The PDK used here is IHP SG13G2 with a modified .lib file: the timing, capacitance and power values were changed, while the .lef, .gds and wire RC files are unchanged. All results below are for the modified .lib, and differ from what the original PDK gives.

===== src/rtl/regfile_wb_queue.sv =====
// ---------------------------------------------------------------------------
// regfile_wb_queue
//
// Write-side front end for the GP register file write port. Results from the
// single-cycle ALU path and the multi-cycle MUL/DIV unit are gathered into a
// small in-order queue. The queue drains one entry per cycle onto the
// register file write port. Decode can look up queued results that have not
// been written yet, on two independent read ports.
//
// Parameters
//   DEPTH              number of queue entries (power of 2, >= 2)
//
// Ports
//   Clk_Core           core clock, all state updates on the rising edge
//   Rst_Core_N         asynchronous active-low reset
//   Mdu_Wb_Valid/Addr/Data, Mdu_Wb_Ready   MUL/DIV writeback handshake
//   Alu_Wb_Valid/Addr/Data, Alu_Wb_Ready   ALU/load writeback handshake
//   Write_Addr_Port_1/Write_Data_Port_1/Wr_En   register file write port
//                                          (queue head; zero when empty)
//   Read_Addr_Port_1/2  decode source register addresses
//   Fwd_Hit_1/2, Fwd_Data_1/2   youngest queued match per read port
//   Wb_Empty           queue holds no pending writes
// ---------------------------------------------------------------------------
module regfile_wb_queue #(
    parameter int DEPTH = 4
) (
    input  logic        Clk_Core,
    input  logic        Rst_Core_N,

    input  logic        Mdu_Wb_Valid,
    input  logic [4:0]  Mdu_Wb_Addr,
    input  logic [31:0] Mdu_Wb_Data,
    output logic        Mdu_Wb_Ready,

    input  logic        Alu_Wb_Valid,
    input  logic [4:0]  Alu_Wb_Addr,
    input  logic [31:0] Alu_Wb_Data,
    output logic        Alu_Wb_Ready,

    output logic [4:0]  Write_Addr_Port_1,
    output logic [31:0] Write_Data_Port_1,
    output logic        Wr_En,

    input  logic [4:0]  Read_Addr_Port_1,
    output logic        Fwd_Hit_1,
    output logic [31:0] Fwd_Data_1,

    input  logic [4:0]  Read_Addr_Port_2,
    output logic        Fwd_Hit_2,
    output logic [31:0] Fwd_Data_2,

    output logic        Wb_Empty
);

    localparam int PW = $clog2(DEPTH);
    localparam int CW = $clog2(DEPTH + 1);

    logic [4:0]       entry_addr [DEPTH];
    logic [31:0]      entry_data [DEPTH];
    logic [DEPTH-1:0] entry_valid;

    logic [PW-1:0]    rd_ptr;
    logic [PW-1:0]    wr_ptr;
    logic [CW-1:0]    count;

    logic             pop;
    logic             need_m;
    logic             need_a;
    logic             push_m;
    logic             push_a;
    logic [CW:0]      free_slots;
    logic [PW-1:0]    alu_slot;
    logic [PW-1:0]    fwd_idx;

    // The register file always accepts a write, so the head leaves on every
    // edge where the queue is non-empty.
    assign pop = (count != '0);

    // The slot vacated by this cycle's pop is usable by this cycle's pushes,
    // which is what keeps a full queue streaming at one entry per cycle.
    assign free_slots = (CW + 1)'(DEPTH) - {1'b0, count} + {{CW{1'b0}}, pop};

    // Writes to x0 are architecturally dead: they are always accepted but
    // never take a slot, so they must not stall the producer either.
    assign need_m = Mdu_Wb_Valid & (Mdu_Wb_Addr != 5'd0);
    assign need_a = Alu_Wb_Valid & (Alu_Wb_Addr != 5'd0);

    assign Mdu_Wb_Ready = (free_slots >= (CW + 1)'(1)) | (Mdu_Wb_Addr == 5'd0);
    assign Alu_Wb_Ready = (free_slots >= ((CW + 1)'(1) + {{CW{1'b0}}, need_m}))
                        | (Alu_Wb_Addr == 5'd0);

    assign push_m = need_m & Mdu_Wb_Ready;
    assign push_a = need_a & Alu_Wb_Ready;

    // MUL/DIV results are older than a same-cycle ALU result, so the MDU
    // entry takes the tail slot and the ALU entry lands right behind it.
    assign alu_slot = push_m ? (wr_ptr + PW'(1)) : wr_ptr;

    // Queue control state. Pointers wrap naturally because DEPTH is a power
    // of two; full and empty are told apart by count alone. When the queue is
    // full the tail and head coincide, so the pop clear is written first and
    // a same-slot push overrides it.
    always_ff @(posedge Clk_Core or negedge Rst_Core_N) begin
        if (!Rst_Core_N) begin
            rd_ptr      <= '0;
            wr_ptr      <= '0;
            count       <= '0;
            entry_valid <= '0;
        end else begin
            if (pop) begin
                entry_valid[rd_ptr] <= 1'b0;
            end
            if (push_m) begin
                entry_valid[wr_ptr] <= 1'b1;
            end
            if (push_a) begin
                entry_valid[alu_slot] <= 1'b1;
            end
            rd_ptr <= rd_ptr + PW'(pop);
            wr_ptr <= wr_ptr + PW'(push_m) + PW'(push_a);
            count  <= count - CW'(pop) + CW'(push_m) + CW'(push_a);
        end
    end

    // Entry payload storage. Contents are only ever observed through a set
    // valid bit, so the payload needs no reset.
    always_ff @(posedge Clk_Core) begin
        if (push_m) begin
            entry_addr[wr_ptr] <= Mdu_Wb_Addr;
            entry_data[wr_ptr] <= Mdu_Wb_Data;
        end
        if (push_a) begin
            entry_addr[alu_slot] <= Alu_Wb_Addr;
            entry_data[alu_slot] <= Alu_Wb_Data;
        end
    end

    // Drain port. Outputs are forced to zero when nothing is queued so the
    // register file never sees stale head contents.
    assign Wr_En             = pop;
    assign Wb_Empty          = ~pop;
    assign Write_Addr_Port_1 = pop ? entry_addr[rd_ptr] : 5'd0;
    assign Write_Data_Port_1 = pop ? entry_data[rd_ptr] : 32'd0;

    // Forwarding search. Entries are walked from head (oldest) to tail
    // (youngest), so a later match overwrites an earlier one and the most
    // recent pending write to a register wins. Results still in their
    // handshake cycle are not in the array yet and are naturally excluded.
    always_comb begin
        Fwd_Hit_1  = 1'b0;
        Fwd_Data_1 = 32'd0;
        Fwd_Hit_2  = 1'b0;
        Fwd_Data_2 = 32'd0;
        fwd_idx    = '0;
        for (int i = 0; i < DEPTH; i++) begin
            fwd_idx = rd_ptr + PW'(i);
            if (entry_valid[fwd_idx] && (CW'(i) < count)) begin
                if ((Read_Addr_Port_1 != 5'd0) &&
                    (entry_addr[fwd_idx] == Read_Addr_Port_1)) begin
                    Fwd_Hit_1  = 1'b1;
                    Fwd_Data_1 = entry_data[fwd_idx];
                end
                if ((Read_Addr_Port_2 != 5'd0) &&
                    (entry_addr[fwd_idx] == Read_Addr_Port_2)) begin
                    Fwd_Hit_2  = 1'b1;
                    Fwd_Data_2 = entry_data[fwd_idx];
                end
            end
        end
    end

endmodule


===== config.mk =====
export PLATFORM = ihp-sg13g2
export DESIGN_NAME = regfile_wb_queue
export DESIGN_NICKNAME = d
export VERILOG_FILES = /design/src/rtl/regfile_wb_queue.sv
export SDC_FILE = /design/constraint.sdc
export NUM_CORES = 1
export LEC_CHECK = 0
export BUFFER_PORTS_ARGS = -buffer_cell sg13g2_buf_2
export CORE_MARGIN = 20
export CORE_UTILIZATION = 40
export DETAILED_ROUTE_END_ITERATION = 10
export HOLD_SLACK_MARGIN = 0.12
export LIB_FILES = /design/modified/sg13g2_stdcell_typ_1p20V_25C.lib
export PLACE_DENSITY = 0.62
export REMOVE_ABC_BUFFERS = 1
export SYNTH_ARGS = -nofsm -noshare
export SYNTH_HDL_FRONTEND = slang
export SYNTH_SLANG_ARGS = --single-unit

===== constraint.sdc =====
create_clock -name Clk_Core -period 5.95 [get_ports Clk_Core]
set_input_delay 0.2975 -clock Clk_Core [delete_from_list [all_inputs] [get_ports Clk_Core]]
set_output_delay 0.2975 -clock Clk_Core [all_outputs]
set_load 0.005 [all_outputs]

===== ihp-sg13g2_excerpts/config.mk =====
# Excerpt of ihp-sg13g2/config.mk
# The design's config.mk overrides what is set with ?=.
export DONT_USE_CELLS += \
sg13g2_lgcp_1 \
sg13g2_sighold \
sg13g2_slgcp_1 \
sg13g2_dfrbp_2
export IO_PLACER_V ?= Metal2
export IO_PLACER_H ?= Metal3
export CORE_MARGIN ?= 17.5
export PLACE_DENSITY ?= 0.65
export MIN_ROUTING_LAYER    ?= Metal2
export MAX_ROUTING_LAYER    ?= Metal5

===== ihp-sg13g2_excerpts/tech.lef =====
# Excerpt of ihp-sg13g2/lef/sg13g2_tech.lef
LAYER Metal2
  TYPE ROUTING ;
  DIRECTION VERTICAL ;
  PITCH 0.48 ;
  WIDTH 0.20 ;
END Metal2
LAYER Metal3
  TYPE ROUTING ;
  DIRECTION HORIZONTAL ;
  PITCH 0.42 ;
  WIDTH 0.20 ;
END Metal3
LAYER Metal4
  TYPE ROUTING ;
  DIRECTION VERTICAL ;
  PITCH 0.48 ;
  WIDTH 0.20 ;
END Metal4
LAYER Metal5
  TYPE ROUTING ;
  DIRECTION HORIZONTAL ;
  PITCH 0.42 ;
  WIDTH 0.20 ;
END Metal5
# Excerpt of ihp-sg13g2/lef/sg13g2_stdcell.lef
SITE CoreSite
  CLASS CORE ;
  SIZE 0.48 BY 3.78 ;
END CoreSite

===== ihp-sg13g2_excerpts/setRC.tcl =====
# Excerpt of ihp-sg13g2/setRC.tcl
# Resistance in kohm and capacitance in pF, per um of wire. Final timing uses extracted values instead.
set_layer_rc -layer Metal2 -resistance 2.53519E-03 -capacitance 1.69121E-04
set_layer_rc -layer Metal3 -resistance 1.54329E-03 -capacitance 1.82832E-04
set_layer_rc -layer Metal4 -resistance 6.31424E-04 -capacitance 1.66454E-04
set_layer_rc -layer Metal5 -resistance 6.84051E-04 -capacitance 8.57431E-05
set_wire_rc -signal -resistance 2.07259E-03 -capacitance 1.73072E-04
set_wire_rc -clock -resistance 2.48603E-03 -capacitance 1.44812E-04

===== ihp-sg13g2_excerpts/modified/cells.lib =====
/* Modified .lib (not the original IHP SG13G2 values) */
/* An excerpt, not the whole library; the values are the modified ones that the flow read. It holds,
   for a selection of cell families, the type with the most total area after synthesis of run 1.
   Some cells of the worst setup path after layout of run 1 are included. Some of that path's arcs
   have their delay table, with only the index points near the path's slews and loads. Where several
   tables fit an arc's edges, the slowest sets its delay; tables that set no delay on this path are
   left out. Further tables are examples, with their first few index points only. Other cells,
   attributes and tables are omitted. */
/* /design/modified/sg13g2_stdcell_typ_1p20V_25C.lib (modified) */
library (sg13g2_stdcell_typ_1p20V_25C) {
  delay_model : table_lookup;
  capacitive_load_unit (1,pf);
  leakage_power_unit : "1pW";
  time_unit : "1ns";
  voltage_unit : "1V";
  nom_voltage : 1.2;
  power_lut_template (POWER_7x7ds1) {
    variable_1 : input_transition_time;
    variable_2 : total_output_net_capacitance;
  }
  lu_table_template (TIMING_DELAY_7x7ds1) {
    variable_1 : input_net_transition;
    variable_2 : total_output_net_capacitance;
  }
  power_lut_template (passive_POWER_7x1ds1) {
    variable_1 : input_transition_time;
  }
  cell (sg13g2_a221oi_1) {
    area : 14.5152;
    cell_leakage_power : 134.178;
    pin (Y) {
      direction : "output";
      function : "!((A1*A2)+(B1*B2)+C1)";
      timing () {
        related_pin : "A2";
        timing_sense : negative_unate;
        timing_type : combinational;
        when : "(A1 * B1 * !B2 * !C1)";
        cell_rise (TIMING_DELAY_7x7ds1) {
          index_1 ("0.0966, 0.174");
          index_2 ("0.001, 0.0234, 0.039");
          values ( \
            "0.181643, 0.42676, 0.594433", \
            "0.206729, 0.455331, 0.623271" \
          );
        }
      }
    }
    pin (A1) {
      direction : "input";
      capacitance : 0.00207658;
    }
    pin (A2) {
      direction : "input";
      capacitance : 0.00210173;
    }
    pin (B1) {
      direction : "input";
      capacitance : 0.00204717;
    }
    pin (B2) {
      direction : "input";
      capacitance : 0.00211441;
    }
    pin (C1) {
      direction : "input";
      capacitance : 0.00199913;
    }
  }
  cell (sg13g2_and2_1) {
    area : 9.072;
    cell_leakage_power : 104.584;
    pin (X) {
      direction : "output";
      function : "(A*B)";
      timing () {
        related_pin : "B";
        timing_sense : positive_unate;
        timing_type : combinational;
        cell_rise (TIMING_DELAY_7x7ds1) {
          index_1 ("0.6408, 1.263, 2.5074");
          index_2 ("0.001, 0.0234");
          values ( \
            "0.194895, 0.275986", \
            "0.249501, 0.343695", \
            "0.321032, 0.436225" \
          );
        }
      }
    }
    pin (A) {
      direction : "input";
      capacitance : 0.00269511;
    }
    pin (B) {
      direction : "input";
      capacitance : 0.00268829;
    }
  }
  cell (sg13g2_buf_1) {
    area : 7.2576;
    pin (X) {
      direction : "output";
      function : "A";
      timing () {
        related_pin : "A";
        timing_sense : positive_unate;
        timing_type : combinational;
        cell_rise (TIMING_DELAY_7x7ds1) {
          index_1 ("0.0966, 0.174, 0.3294, 0.6408");
          index_2 ("0.0234, 0.039, 0.0648, 0.108");
          values ( \
            "0.207427, 0.268096, 0.367919, 0.535183", \
            "0.237383, 0.297937, 0.397928, 0.564968", \
            "0.281759, 0.342199, 0.441738, 0.608582", \
            "0.346121, 0.406043, 0.505455, 0.67168" \
          );
        }
      }
    }
    pin (A) {
      direction : "input";
      capacitance : 0.00203705;
    }
  }
  cell (sg13g2_buf_2) {
    area : 9.072;
    cell_leakage_power : 165.206;
    pin (X) {
      direction : "output";
      function : "A";
    }
    pin (A) {
      direction : "input";
      capacitance : 0.00235733;
    }
  }
  cell (sg13g2_dfrbpq_1) {
    area : 48.9888;
    cell_leakage_power : 454.359;
    pin (Q) {
      direction : "output";
      function : "IQ";
      timing () {
        related_pin : "CLK";
        timing_sense : non_unate;
        timing_type : rising_edge;
        cell_rise (TIMING_DELAY_7x7ds1) {
          index_1 ("0.0186, 0.0966");
          index_2 ("0.0234, 0.039, 0.0648");
          values ( \
            "0.254789, 0.304603, 0.387253", \
            "0.298657, 0.348604, 0.430843" \
          );
        }
      }
    }
    pin (CLK) {
      direction : "input";
      capacitance : 0.00207726;
      internal_power () {
        rise_power (passive_POWER_7x1ds1) {
          index_1 ("0.0186, 0.0966, 0.174");
          values ( \
            "0.00651761, 0.00628969, 0.00630527" \
          );
        }
      }
    }
    pin (D) {
      direction : "input";
      capacitance : 0.00106471;
    }
    pin (RESET_B) {
      direction : "input";
      capacitance : 0.00381499;
    }
    ff (IQ,IQN) {
      clear : "RESET_B'";
      clocked_on : "CLK";
      next_state : "D";
    }
  }
  cell (sg13g2_inv_1) {
    area : 5.4432;
    cell_leakage_power : 40.322;
    pin (Y) {
      direction : "output";
      function : "!(A)";
      timing () {
        related_pin : "A";
        timing_sense : negative_unate;
        timing_type : combinational;
        cell_rise (TIMING_DELAY_7x7ds1) {
          index_1 ("0.0186, 0.0966");
          index_2 ("0.001, 0.0234, 0.039");
          values ( \
            "0.0333148, 0.137533, 0.207582", \
            "0.0645301, 0.206354, 0.279194" \
          );
        }
      }
    }
    pin (A) {
      direction : "input";
      capacitance : 0.00206456;
    }
  }
  cell (sg13g2_mux2_1) {
    area : 18.144;
    cell_leakage_power : 152.73;
    pin (X) {
      direction : "output";
      function : "(!S*A0)+(S*A1)";
      internal_power () {
        related_pin : "S";
        rise_power (POWER_7x7ds1) {
          index_1 ("0.0186, 0.0966, 0.174");
          index_2 ("0.001, 0.0234, 0.039");
          values ( \
            "0.00735218, 0.00766047, 0.00768274", \
            "0.0072782, 0.00757085, 0.00761816", \
            "0.00725293, 0.00748823, 0.00753813" \
          );
        }
      }
    }
    pin (A0) {
      direction : "input";
      capacitance : 0.00247469;
    }
    pin (A1) {
      direction : "input";
      capacitance : 0.0025673;
    }
    pin (S) {
      direction : "input";
      capacitance : 0.00449478;
    }
  }
  cell (sg13g2_mux4_1) {
    area : 38.1024;
    pin (X) {
      direction : "output";
      function : "(A0*(!S0*!S1))+(A1*(S0*!S1))+(A2*(!S0*S1))+(A3*(S0*S1))";
      timing () {
        related_pin : "S0";
        timing_sense : negative_unate;
        timing_type : combinational;
        when : "(A2 * !A3 * S1)";
        cell_fall (TIMING_DELAY_7x7ds1) {
          index_1 ("0.3294, 0.6408");
          index_2 ("0.001, 0.0234");
          values ( \
            "0.510579, 0.64908", \
            "0.606075, 0.745037" \
          );
        }
      }
    }
    pin (A0) {
      direction : "input";
      capacitance : 0.00247634;
    }
    pin (A1) {
      direction : "input";
      capacitance : 0.00245617;
    }
    pin (A2) {
      direction : "input";
      capacitance : 0.00247513;
    }
    pin (A3) {
      direction : "input";
      capacitance : 0.0025301;
    }
    pin (S0) {
      direction : "input";
      capacitance : 0.00734141;
    }
    pin (S1) {
      direction : "input";
      capacitance : 0.00446606;
    }
  }
  cell (sg13g2_nand2_1) {
    area : 7.2576;
    cell_leakage_power : 56.0595;
    pin (Y) {
      direction : "output";
      function : "!(A*B)";
      timing () {
        related_pin : "A";
        timing_sense : negative_unate;
        timing_type : combinational;
        cell_rise (TIMING_DELAY_7x7ds1) {
          index_1 ("0.0186, 0.0966");
          index_2 ("0.001, 0.0234, 0.039");
          values ( \
            "0.0204462, 0.0781743, 0.117086", \
            "0.039335, 0.116562, 0.156862" \
          );
        }
      }
    }
    pin (A) {
      direction : "input";
      capacitance : 0.00227988;
    }
    pin (B) {
      direction : "input";
      capacitance : 0.00235271;
    }
  }
  cell (sg13g2_nor2_1) {
    area : 7.2576;
    cell_leakage_power : 53.071;
    pin (Y) {
      direction : "output";
      function : "!(A+B)";
    }
    pin (A) {
      direction : "input";
      capacitance : 0.00240214;
    }
    pin (B) {
      direction : "input";
      capacitance : 0.00230606;
    }
  }
  cell (sg13g2_nor3_1) {
    area : 9.072;
    pin (Y) {
      direction : "output";
      function : "!(A+B+C)";
      timing () {
        related_pin : "B";
        timing_sense : negative_unate;
        timing_type : combinational;
        cell_rise (TIMING_DELAY_7x7ds1) {
          index_1 ("0.0186, 0.0966");
          index_2 ("0.039, 0.0648");
          values ( \
            "0.626671, 0.973502", \
            "0.67148, 1.01942" \
          );
        }
      }
    }
    pin (A) {
      direction : "input";
      capacitance : 0.00237867;
    }
    pin (B) {
      direction : "input";
      capacitance : 0.00238759;
    }
    pin (C) {
      direction : "input";
      capacitance : 0.00229002;
    }
  }
  cell (sg13g2_o21ai_1) {
    area : 9.072;
    cell_leakage_power : 87.3816;
    pin (Y) {
      direction : "output";
      function : "!((A1+A2)*B1)";
      timing () {
        related_pin : "A1";
        timing_sense : negative_unate;
        timing_type : combinational;
        cell_rise (TIMING_DELAY_7x7ds1) {
          index_1 ("0.0186, 0.0966, 0.174");
          index_2 ("0.001, 0.0234");
          values ( \
            "0.0782046, 0.261644", \
            "0.111558, 0.299557", \
            "0.133244, 0.332005" \
          );
        }
      }
      internal_power () {
        related_pin : "B1";
        rise_power (POWER_7x7ds1) {
          index_1 ("0.0186, 0.0966, 0.174");
          index_2 ("0.001, 0.0234, 0.039");
          values ( \
            "0.00162257, 0.00211461, 0.00210731", \
            "0.00147563, 0.00188848, 0.00192582", \
            "0.00161769, 0.00174989, 0.00188053" \
          );
        }
      }
    }
    pin (A1) {
      direction : "input";
      capacitance : 0.0030344;
    }
    pin (A2) {
      direction : "input";
      capacitance : 0.00300654;
    }
    pin (B1) {
      direction : "input";
      capacitance : 0.00288867;
    }
  }
  cell (sg13g2_or4_1) {
    area : 14.5152;
    cell_leakage_power : 153.895;
    pin (X) {
      direction : "output";
      function : "(A+B+C+D)";
      timing () {
        related_pin : "A";
        timing_sense : positive_unate;
        timing_type : combinational;
        cell_rise (TIMING_DELAY_7x7ds1) {
          index_1 ("0.0186, 0.0966");
          index_2 ("0.001, 0.0234");
          values ( \
            "0.066199, 0.134447", \
            "0.108417, 0.176516" \
          );
        }
      }
    }
    pin (A) {
      direction : "input";
      capacitance : 0.00212204;
    }
    pin (B) {
      direction : "input";
      capacitance : 0.00204766;
    }
    pin (C) {
      direction : "input";
      capacitance : 0.0020208;
    }
    pin (D) {
      direction : "input";
      capacitance : 0.00195348;
    }
  }
  cell (sg13g2_tiehi) {
    area : 7.2576;
    cell_leakage_power : 62.7114;
    pin (L_HI) {
      direction : "output";
      function : "1";
    }
  }
  cell (sg13g2_xnor2_1) {
    area : 14.5152;
    cell_leakage_power : 120.756;
    pin (Y) {
      direction : "output";
      function : "!(A^B)";
    }
    pin (A) {
      direction : "input";
      capacitance : 0.00387904;
    }
    pin (B) {
      direction : "input";
      capacitance : 0.00351093;
    }
  }
  cell (sg13g2_xor2_1) {
    area : 14.5152;
    pin (X) {
      direction : "output";
      function : "(A^B)";
      timing () {
        related_pin : "B";
        timing_sense : positive_unate;
        timing_type : combinational;
        when : "!A";
        cell_fall (TIMING_DELAY_7x7ds1) {
          index_1 ("0.0186, 0.0966, 0.174, 0.3294");
          index_2 ("0.001, 0.0234, 0.039");
          values ( \
            "0.0777259, 0.136201, 0.169984", \
            "0.107691, 0.167553, 0.201625", \
            "0.128096, 0.189464, 0.223944", \
            "0.157024, 0.221388, 0.255933" \
          );
        }
      }
    }
    pin (A) {
      direction : "input";
      capacitance : 0.00396424;
    }
    pin (B) {
      direction : "input";
      capacitance : 0.00354357;
    }
  }
}

Results with the modified .lib:
Word level (Yosys, flattened, before mapping)
Memory sizes are Yosys's and may differ from the RTL's.
Cells that the tools add are included.
{ "classes": {"eq_ne": 8, "n_reduce_logical": 22, "n_lt_le_gt_ge": 15, "n_addsub": 13, "bitwise_logic": 11, "mux": 56} }
{ "op_table": {"columns": ["op", "n"], "rows": [
  ["32-bit 2-to-1 mux", 17],
  ["5-bit == test", 8],
  ["1-bit 2-to-1 mux", 27],
  ["5-bit nonzero test", 4],
  ["2-bit by 3-bit < comparator with 1-bit output, second input constant", 6],
  ["1-bit logical AND", 15],
  ["4-bit 2-to-1 mux", 3],
  ["5-bit logical NOT", 2],
  ["1-bit binary-select mux with 2-bit select", 4],
  ["4-bit bitwise OR", 2],
  ["2-bit by 1-bit adder with 2-bit output", 3],
  ["3-bit by 1-bit adder with 3-bit output", 2],
  ["1-bit demux with 2-bit select", 3],
  ["2-bit by 1-bit >= comparator with 1-bit output, second input constant", 3],
  ["1-bit by 3-bit < comparator with 1-bit output, first input constant", 2],
  ["2-bit by 3-bit < comparator with 1-bit output, first input constant", 2],
  ["5-bit 2-to-1 mux", 1],
  ["2-bit by 1-bit adder with 2-bit output, second input constant", 2],
  ["2-bit adder, second input constant", 2],
  ["4-bit by 1-bit adder with 4-bit output", 1],
  ["1-bit AND", 4],
  ["4-bit AND", 1],
  ["4-bit by 1-bit >= comparator with 1-bit output, second input constant", 1],
  ["4-bit by 2-bit >= comparator with 1-bit output", 1],
  ["other kinds (8)", 9]
]} }
{ "totals": {"input_bits": 88, "memories": 2, "word_cells": 131, "regBits": 11, "output_inout_bits": 107, "ramBits": 148} }
{ "mem_list": {"columns": ["name", "words", "width", "read_ports", "rd_ports_with_merged_regs", "wr", "line", "text"], "rows": [
  ["entry_data", 4, 32, 4, 0, 2, "59", "logic [31:0] entry_data [DEPTH];"],
  ["entry_addr", 4, 5, 4, 0, 2, "58", "logic [4:0] entry_addr [DEPTH];"]
]} }

Longest topological paths before layout
Gate-level depths: netlist of run 1.
{ "logic_depth": {"depth_word": 12, "ltp_mapped": 13, "mapped_depth_nobuf": 8} }

Worst setup path before layout of run 1
No wires, ideal clock.
{ "synth_path": {"kind": "register to output", "from": "register rd_ptr[1]", "to": "output Fwd_Data_2[29]", "setup_slack_ps": 3641, "t_arrival_ps": 2012, "t_required_ps": 5653, "path_stages_with_launch": 12, "n_path_buf": 4, "path_cell_list": "dfrbpq_1 -> buf_16 -> buf_8 -> mux4_1 -> xor2_1 -> nor4_2 -> and4_1 -> buf_8 -> buf_4 -> a21oi_2 -> a221oi_1 -> a21o_1"} }
{ "synth_between": {"elab_chain_cells": 11, "elab_cells_between_ends": 33, "classes_between": "add/sub (3); eq/ne (4); mux (16); reduce/logical (8); memory (2)"} }
{ "synth_rtl": {"columns": ["element", "line", "text"], "rows": [
  ["start: declaration", "62", "logic [PW-1:0] rd_ptr;"],
  ["start signal: assignment", "119", "rd_ptr <= rd_ptr + PW'(pop);"],
  ["parallel branches: the longest is 10 deep, another holds memory read 4 x 5 bit", null, null],
  ["32-bit 2-to-1 mux *", "157", "if (entry_valid[fwd_idx] && (CW'(i) < count)) begin"],
  ["end: declaration", "50", "output logic [31:0] Fwd_Data_2,"]
]} }
Every way passes the cells marked *. The select of a mux whose other input is x is not followed.

Worst setup path in the final report of run 1
{ "layout_path": {"from": "register rd_ptr[1]", "to": "output Fwd_Data_1[24]"} }
{ "layout_between": {"elab_chain_cells": 11, "elab_cells_between_ends": 33, "classes_between": "add/sub (3); eq/ne (4); mux (16); reduce/logical (8); memory (2)"} }
{ "layout_rtl": {"columns": ["element", "line", "text"], "rows": [
  ["parallel branches: the longest is 10 deep, another holds memory read 4 x 5 bit", null, null],
  ["32-bit 2-to-1 mux *", "157", null],
  ["end: declaration", "46", "output logic [31:0] Fwd_Data_1,"]
]} }
Marked as above.

Use of the excerpt's cells after synthesis of run 1
{ "synth_cells_by_type": {"columns": ["lib_cell", "n", "area_um2"], "rows": [
  ["dfrbpq_1", 159, 7789.2],
  ["mux2_1", 295, 5352.5],
  ["o21ai_1", 160, 1451.5],
  ["mux4_1", 24, 914.5],
  ["a221oi_1", 57, 827.4],
  ["buf_2", 71, 644.1],
  ["nand2_1", 85, 616.9],
  ["inv_1", 110, 598.8],
  ["and2_1", 50, 453.6],
  ["buf_1", 56, 406.4],
  ["nor2_1", 56, 406.4],
  ["xnor2_1", 26, 377.4],
  ["xor2_1", 20, 290.3],
  ["or4_1", 4, 58.1],
  ["nor3_1", 4, 36.3],
  ["tiehi", 1, 7.3],
  ["types not in the excerpt (19)", 364, 4600.3],
  ["total", 1542, 24830.8]
]} }

Worst setup path after layout of run 1, arc by arc
Loads are pin plus wire capacitance. Wire resistance can move a delay away from a plain table lookup.
{ "layout_path_start": {"kind": "register to output", "launch_clock_arrival_ns": 0.5214} }
{ "layout_arcs": {"columns": ["lib_cell", "arc", "edge_in_out", "wire_delay_in_ns", "input_transition_ns", "fanout", "output_load_pF", "cell_delay_ns", "out_arrival_ns"], "rows": [
  ["dfrbpq_1", "CLK->Q", "rise->rise", 0.0000, 0.0384, 8, 0.0476, 0.3432, 0.8647],
  ["buf_1", "A->X", "rise->rise", 0.0001, 0.2270, 8, 0.0773, 0.4604, 1.3253],
  ["mux4_1", "S0->X", "rise->fall", 0.0008, 0.4416, 3, 0.0161, 0.6386, 1.9646],
  ["xor2_1", "B->X", "fall->fall", 0.0002, 0.1500, 1, 0.0052, 0.1333, 2.0981],
  ["nor3_1", "B->Y", "fall->rise", 0.0000, 0.0702, 8, 0.0468, 0.7606, 2.8588],
  ["and2_1", "B->X", "rise->rise", 0.0007, 0.9243, 5, 0.0209, 0.2970, 3.1564],
  ["buf_1", "A->X", "rise->rise", 0.0004, 0.1107, 8, 0.0676, 0.3829, 3.5397],
  ["buf_1", "A->X", "rise->rise", 0.0019, 0.3878, 8, 0.0350, 0.3386, 3.8802],
  ["and3_1", "B->X", "rise->rise", 0.0004, 0.2082, 1, 0.0023, 0.1647, 4.0453],
  ["a21oi_1", "B1->Y", "rise->fall", 0.0000, 0.0366, 1, 0.0033, 0.0406, 4.0859],
  ["a221oi_1", "A2->Y", "fall->rise", 0.0000, 0.0973, 1, 0.0059, 0.2352, 4.3212],
  ["buf_2", "A->X", "rise->rise", 0.0001, 0.1748, 1, 0.0086, 0.1807, 4.5019]
]} }
{ "layout_path_end": {"t_arrival_ns": 4.5020, "t_required_ns": 5.6525, "setup_slack_ns": 1.1505} }

Results with the modified .lib:
==> metrics.yaml, run 1 <==
cts:
  htreeDepth: 5
  worstSkewPairLatency_ns: 0.52
  cts_buffer_depth: 3
  clockRootBuffer: "buf_8"
  clk_pin_slew_ns: 0.04
  postCtsSetupBuffers: 0
  ctsResizeCount: 0
  cts_made_buffers: 49
  cts_tree: "built"
  clock_sinks: 159
setup_path:
  crit_arrival_ns: 4.50
  path_max_fanout: 8
  endpoint_kind: "output port"
  worstSetupPathType: "register to output port"
  crit_required_ns: 5.65
  startpoint_type: "register"
route:
  drt_iter0_drc: 639
  metal4_wirelength_um: 2300
  viasPerCell: 6.26
  detail-route-antenna-nets: 0
  wl_metal2_um: 32900
  route.detailed.drc: 0
  vias: 12761
  drtPass1Iterations: 5
  routedWlPerCell_um: 31.2
  drt-total-wl_um: 63600
  wl_metal3_um: 28400
final_layout:
  drive_gt1_frac: 0.129
  antenna_cells: 0
  utilization: 0.491
  fillers: 3569
  nets: 2126
  syn_to_final_growth_pct: 20.8
status:
  status: "finished with violations"
  violations: "fanout limit"
sta:
  tightest_slew_ns: 0.924
  max_slew_margin: 0.631
  period_needed_ns: 4.80
  finalHoldViolations: 0
  rsz0062_at_grt: "false"
  final.setup_skew_ns: 0.00782
  maxSlewViolCount: 0
  timing.final.ws_setup_ns: 1.15
  finalCritPeriodShare: 0.807
  drv_fanout: 1
  finalSetupTns_ns: 0
  setup_viol: 0
  fmax_mhz: 208
die:
  fp.dieH_um: 289
  die_area_mm2: 0.0836
  rows: 65
  io_pins: 195
  initial_core_util: 0.407
  die_x_um: 289
  coreArea_mm2: 0.0611
  taps: 0
run:
  cap_violations: 0
power:
  leakagePower_uw: 2.19
  peakVddDrop_mv: 4.66
  power_density_mw_per_mm2: 188
  total_power_uw: 5630
logic_synthesis:
  yosysWarnings: 1
  synthFlopType: "dfrbpq_1"
  ys_seq_elements: 159
  ys_seq_area_frac: 0.314
  netlist-cell-type-count: 35
  postSynthAreaPerCell_um2: 16.1
  ys_top_cells_by_area: "dfrbpq_1 31%, mux2_1 22%, o21ai_1 5.8%, mux4_1 3.7%, a221oi_1 3.3%"
  synth_area_mm2: 0.0248
  synth_top_area_share: 0.314
  yosys-top-cells-count: "295 x mux2_1, 160 x o21ai_1, 159 x dfrbpq_1, 110 x inv_1, 85 x nand2_1"
  yosysTopAreaCell: "dfrbpq_1"
  yosysMostFrequentCell: "mux2_1"
  synth_cells: 1542
grt:
  grt_usage: 0.0972
  antenna_found_initial: 0
  grt_pass1_wl_um: 94900
  grt_max_degree: 17
  grt_pass1_vias: 12933
  grt.overflow.total: 0
placement:
  gp_congestion: 0.555
  portBuffers: 194
  hpwl_um: 50500
  pre_cts_ws_ns: 1.74
worst_hold_path:
  hold_class: "input port to register"
-- worst max-delay path, cell delays in order (launching register included) --
cell,delay [ns]
dfrbpq_1,0.34
buf_1,0.46
mux4_1,0.64
xor2_1,0.13
nor3_1,0.76
and2_1,0.30
buf_1,0.38
buf_1,0.34
and3_1,0.16
a21oi_1,0.04
a221oi_1,0.24
buf_2,0.18
-- final timing paths --
check	start	to	slack, ns	cells after the start
min in group asynchronous	Rst_Core_N	count[1]$_DFF_PN0_	0.58	2
setup / recovery	rd_ptr[1]$_DFF_PN0_	Fwd_Data_1[24]	1.15	11
setup reg to reg	count[2]$_DFF_PN0_	entry_data[1][28]$_DFFE_PP_	2.58	10
hold reg to reg	entry_valid[1]$_DFF_PN0_	entry_valid[1]$_DFF_PN0_	0.38	2
hold / removal	Mdu_Wb_Valid	count[2]$_DFF_PN0_	0.23	5
max in group asynchronous	Rst_Core_N	entry_valid[3]$_DFF_PN0_	5.06	3
-- metal layers --
metal,global-route usage,part of all wire
Metal3,0.158,0.45
Metal4,0.00256,0.036
Metal5,0,0.00082
Metal2,0.236,0.52
-- stage by stage --
step                      hold WS [ns]  instances  area, um^2
after detailed placement         0.365       1873       26600
final                            0.233       2037       30000
after floorplan                  0.334       1503       23600
after global routing             0.226       2037       30000
after global placement           0.353       1873       26600
after CTS                        0.201       2037       30000
-- repair_timing --
item / in CTS / in global routing
hold buffers: 114 / 0
setup endpoints to repair: 0 / 0
endpoints found under the hold margin: 80 / 0
-- state kept, by name, indices dropped and copies added, names as in the netlist --
register     flops
entry_addr      20
rd_ptr           2
entry_data     128
count            3
wr_ptr           2
entry_valid      4
-- power by group --
part	internal (uW)	switching, uW
combinational	1510	1770
clock	480	341
sequential	1290	230
total	3290	2340
-- logic make-up after synthesis --
family / after synthesis / share of synthesized area
xor+xnor: 46 / 0.0269
simple gates: 320 / 0.117
other cells: 1 / 0.000292
compound gates: 401 / 0.171
mux: 319 / 0.252
flops: 159 / 0.314
buf+inv: 296 / 0.118
-- cells in the final DEF, fill, tap and decap left out, types with 64 or more instances in the layout --
cell,instances
a22oi_1,76
buf_2,198
inv_1,111
o21ai_1,160
buf_1,172
mux2_1,295
dlygate4sd3_1,114
nand2_1,85
tiehi,148
dfrbpq_1,159
a21oi_1,64
-- layout make-up --
cell class	instances	area, um^2	share of cell area
repair buffers	484	4910	0.164
flip-flops and latches	159	7790	0.260
multi-input cells	1086	14100	0.471
clock inverters	1	5.44	0.000182
inverters	110	599	0.0200
tie cells	148	1070	0.0358
clock buffers	49	1500	0.0502
(Power assumes the default switching activity.)
==> run 2: changes to the inputs <==
clock period = 4.71 ns   (was 5.95 ns; I/O delays follow)
Results with the modified .lib:
==> run 2 against run 1 <==
The flow still finishes with violations (fanout limit). Worst hold slack got worse by 0.061 ns. Global-route usage increased by 0.14 points. Clock skew decreased by 0.0012 ns. Sequential power increased by 27%. Design area increased by 0.31%. Register-to-register slack got worse by 1.5 ns. Worst setup slack got worse by 0.81 ns. Largest cell class unchanged.
==> metrics.yaml, run 2 (synthesis results as in run 1) <==
route:
  vias: 13034  # +2.1%
  drt-total-wl_um: 64200  # +1.0%
  drtPass1Iterations: 5  # unchanged
  routedWlPerCell_um: 31.4  # +0.67%
  viasPerCell: 6.38  # +1.8%
  detail-route-antenna-nets: 0  # unchanged
  route.detailed.drc: 0  # unchanged
  drt_iter0_drc: 910  # +42%
cts:
  cts_tree: "built"
  htreeDepth: 5  # unchanged
  clock_sinks: 159  # unchanged
  cts_buffer_depth: 3  # unchanged
  cts_made_buffers: 49  # unchanged
  clockRootBuffer: "buf_8"
  worstSkewPairLatency_ns: 0.52  # about the same
  clk_pin_slew_ns: 0.04  # about the same
  postCtsSetupBuffers: 0  # unchanged
final_layout:
  biggestRegsByFlops: "entry_data x128, entry_addr x20, entry_valid x4"
  final_cell_mix: "295 x mux2_1, 203 x buf_2, 172 x buf_1"
  nets: 2133  # +0.33%
  largest_register_ffs: 128  # unchanged
  final_area_mm2: 0.0301  # +0.31%
  antenna_cells: 0  # unchanged
  syn_to_final_growth_pct: 21.1
  layout_commonest_cell: "mux2_1"
  drive_gt1_frac: 0.132  # +0.00298
  largest-register: "entry_data"
sta:
  fmax_mhz: 229
  finalHoldViolations: 0  # unchanged
  drv_fanout: 1  # unchanged
  setup_viol: 0  # unchanged
  max_slew_margin: 0.709  # +0.0781
  period_needed_ns: 4.37
  rsz0062_at_grt: "true"
  finalCritPeriodShare: 0.928
  tightest_slew_ns: 0.728  # -0.196 ns
  maxSlewViolCount: 0  # unchanged
  final.setup_skew_ns: 0.00660  # -0.00122 ns
die:
  rows: 65  # unchanged
  fp.dieH_um: 289  # unchanged
  taps: 0  # unchanged
  initial_core_util: 0.407  # unchanged
  die_x_um: 289  # unchanged
  io_pins: 195  # unchanged
  die_area_mm2: 0.0836  # unchanged
  coreArea_mm2: 0.0611  # unchanged
setup_path:
  cp_cell_sequence: "buf_1 -> mux4_1 -> xnor2_1 -> nand4_1 -> nor4_1 -> buf_1 -> buf_1 -> buf_1 -> nand3_1 -> a21o_1 -> a22oi_1 -> buf_2"
  crit_required_ns: 4.47  # -1.18 ns
  r2r-end: "entry_data[2][31]$_DFFE_PP_"
  r2r_slack_ns: 1.09  # -1.49 ns
  endpoint_kind: "output port"
  slowest_delay_ns: 0.63  # -0.13 ns
  critPathSlowestCell: "mux4_1"
  path_max_fanout: 8  # unchanged
  r2r-start: "count[2]$_DFF_PN0_"
  worstSetupPathType: "register to output port"
  crit_arrival_ns: 4.14  # -0.36 ns
  critPathMostFrequentCell: "buf_1"
  startpoint_type: "register"
  reg2reg_depth: 11  # +1
grt:
  use_metal4: 0.00466  # +0.00210
  grt_usage: 0.0987  # +0.00145
  grt_max_degree: 17  # unchanged
  grt_use_metal3: 0.161  # +0.00261
  grt_busiest_layer: "Metal2"
  grt.overflow.total: 0  # unchanged
  grt_pass1_vias: 13140  # +1.6%
  grt_pass1_wl_um: 96200  # +1.3%
  antenna_found_initial: 0  # unchanged
  metal2_usage: 0.237  # +0.00113
placement:
  hpwl_um: 50700  # +0.35%
  gp_congestion: 0.563  # +1.4%
  post_dp_cell_area_mm2: 0.0267  # +0.31%
  portBuffers: 194  # unchanged
power:
  leakagePower_uw: 2.18  # -0.52%
  total_power_uw: 7110  # +26%
  power_density_mw_per_mm2: 236  # +26%
  peakVddDrop_mv: 8.74  # +88%
worst_hold_path:
  whs_path_depth: 5  # unchanged
  hp-start: "Mdu_Wb_Valid"
  holdPathEnd: "count[2]$_DFF_PN0_"
  hold_class: "input port to register"
status:
  violations: "fanout limit"
  status: "finished with violations"
run:
  cap_violations: 0  # unchanged
==> run 2: how the worst max path moves through the flow <==
stage	start	to	slack, ns	cells past startpoint
global placement	rd_ptr[1]$_DFF_PN0_	Fwd_Data_2[23]	0.92	12
floorplan	rd_ptr[1]$_DFF_PN0_	Fwd_Data_2[0]	-1.85	7
CTS	rd_ptr[1]$_DFF_PN0_	Fwd_Data_1[9]	0.18	14
global route	rd_ptr[1]$_DFF_PN0_	Fwd_Data_2[31]	-0.006	12
detailed placement	rd_ptr[1]$_DFF_PN0_	Fwd_Data_1[9]	0.78	14
finish	rd_ptr[1]$_DFF_PN0_	Fwd_Data_2[31]	0.34	12
==> run 2: area by class of cell <==
cell class,count,area (um^2)
Tie cell,148,1070
Fill cell,3599,31000
Timing Repair Buffer,491,5000
Clock inverter,1,5.44
Clock buffer,49,1500
Inverter,110,599
Sequential cell,159,7790
Multi-Input combinational cell,1086,14100
==> run 2: per-layer routing <==
metal   vias up  routed length [um]
Metal1     6502                   -
Metal2     5999               31700
Metal3      529               29000
Metal4        4                3570
Metal5        -                   6
==> run 2: what timing repair did <==
action                     in CTS  in global routing
resized for setup               0                  5
hold buffers                  114                  0
hold endpoints to repair       81                  0
setup endpoints to repair       0                  6
==> run 2: metrics by stage <==
stage,hold WS (ns),utilization,worst slack (ns),cells,TNS [ns]
6_report,0.172,0.492,0.337,2044,0
5_1_grt,0.178,0.492,-0.00617,2044,-0.00617
3_5_place_dp,0.370,0.437,0.781,1880,0
2_1_floorplan,0.334,-,-1.85,1503,-88.89
3_3_place_gp,0.357,0.437,0.920,1880,0
4_1_cts,0.128,0.492,0.181,2044,0
==> run 2: critical path: cells and delay by family (launching register included) <==
| kind | cells | cell delay (ns) |
|---|---|---|
| buf+inv | 5 | 1.68 |
| mux | 1 | 0.63 |
| simple gates | 3 | 0.51 |
| flops | 1 | 0.37 |
| compound gates | 2 | 0.34 |
| xor+xnor | 1 | 0.10 |
==> run 2: report_power, final <==
part | internal (uW) | switching [uW]
clock | 606 | 427
combinational | 1920 | 2220
sequential | 1630 | 301
total | 4160 | 2950
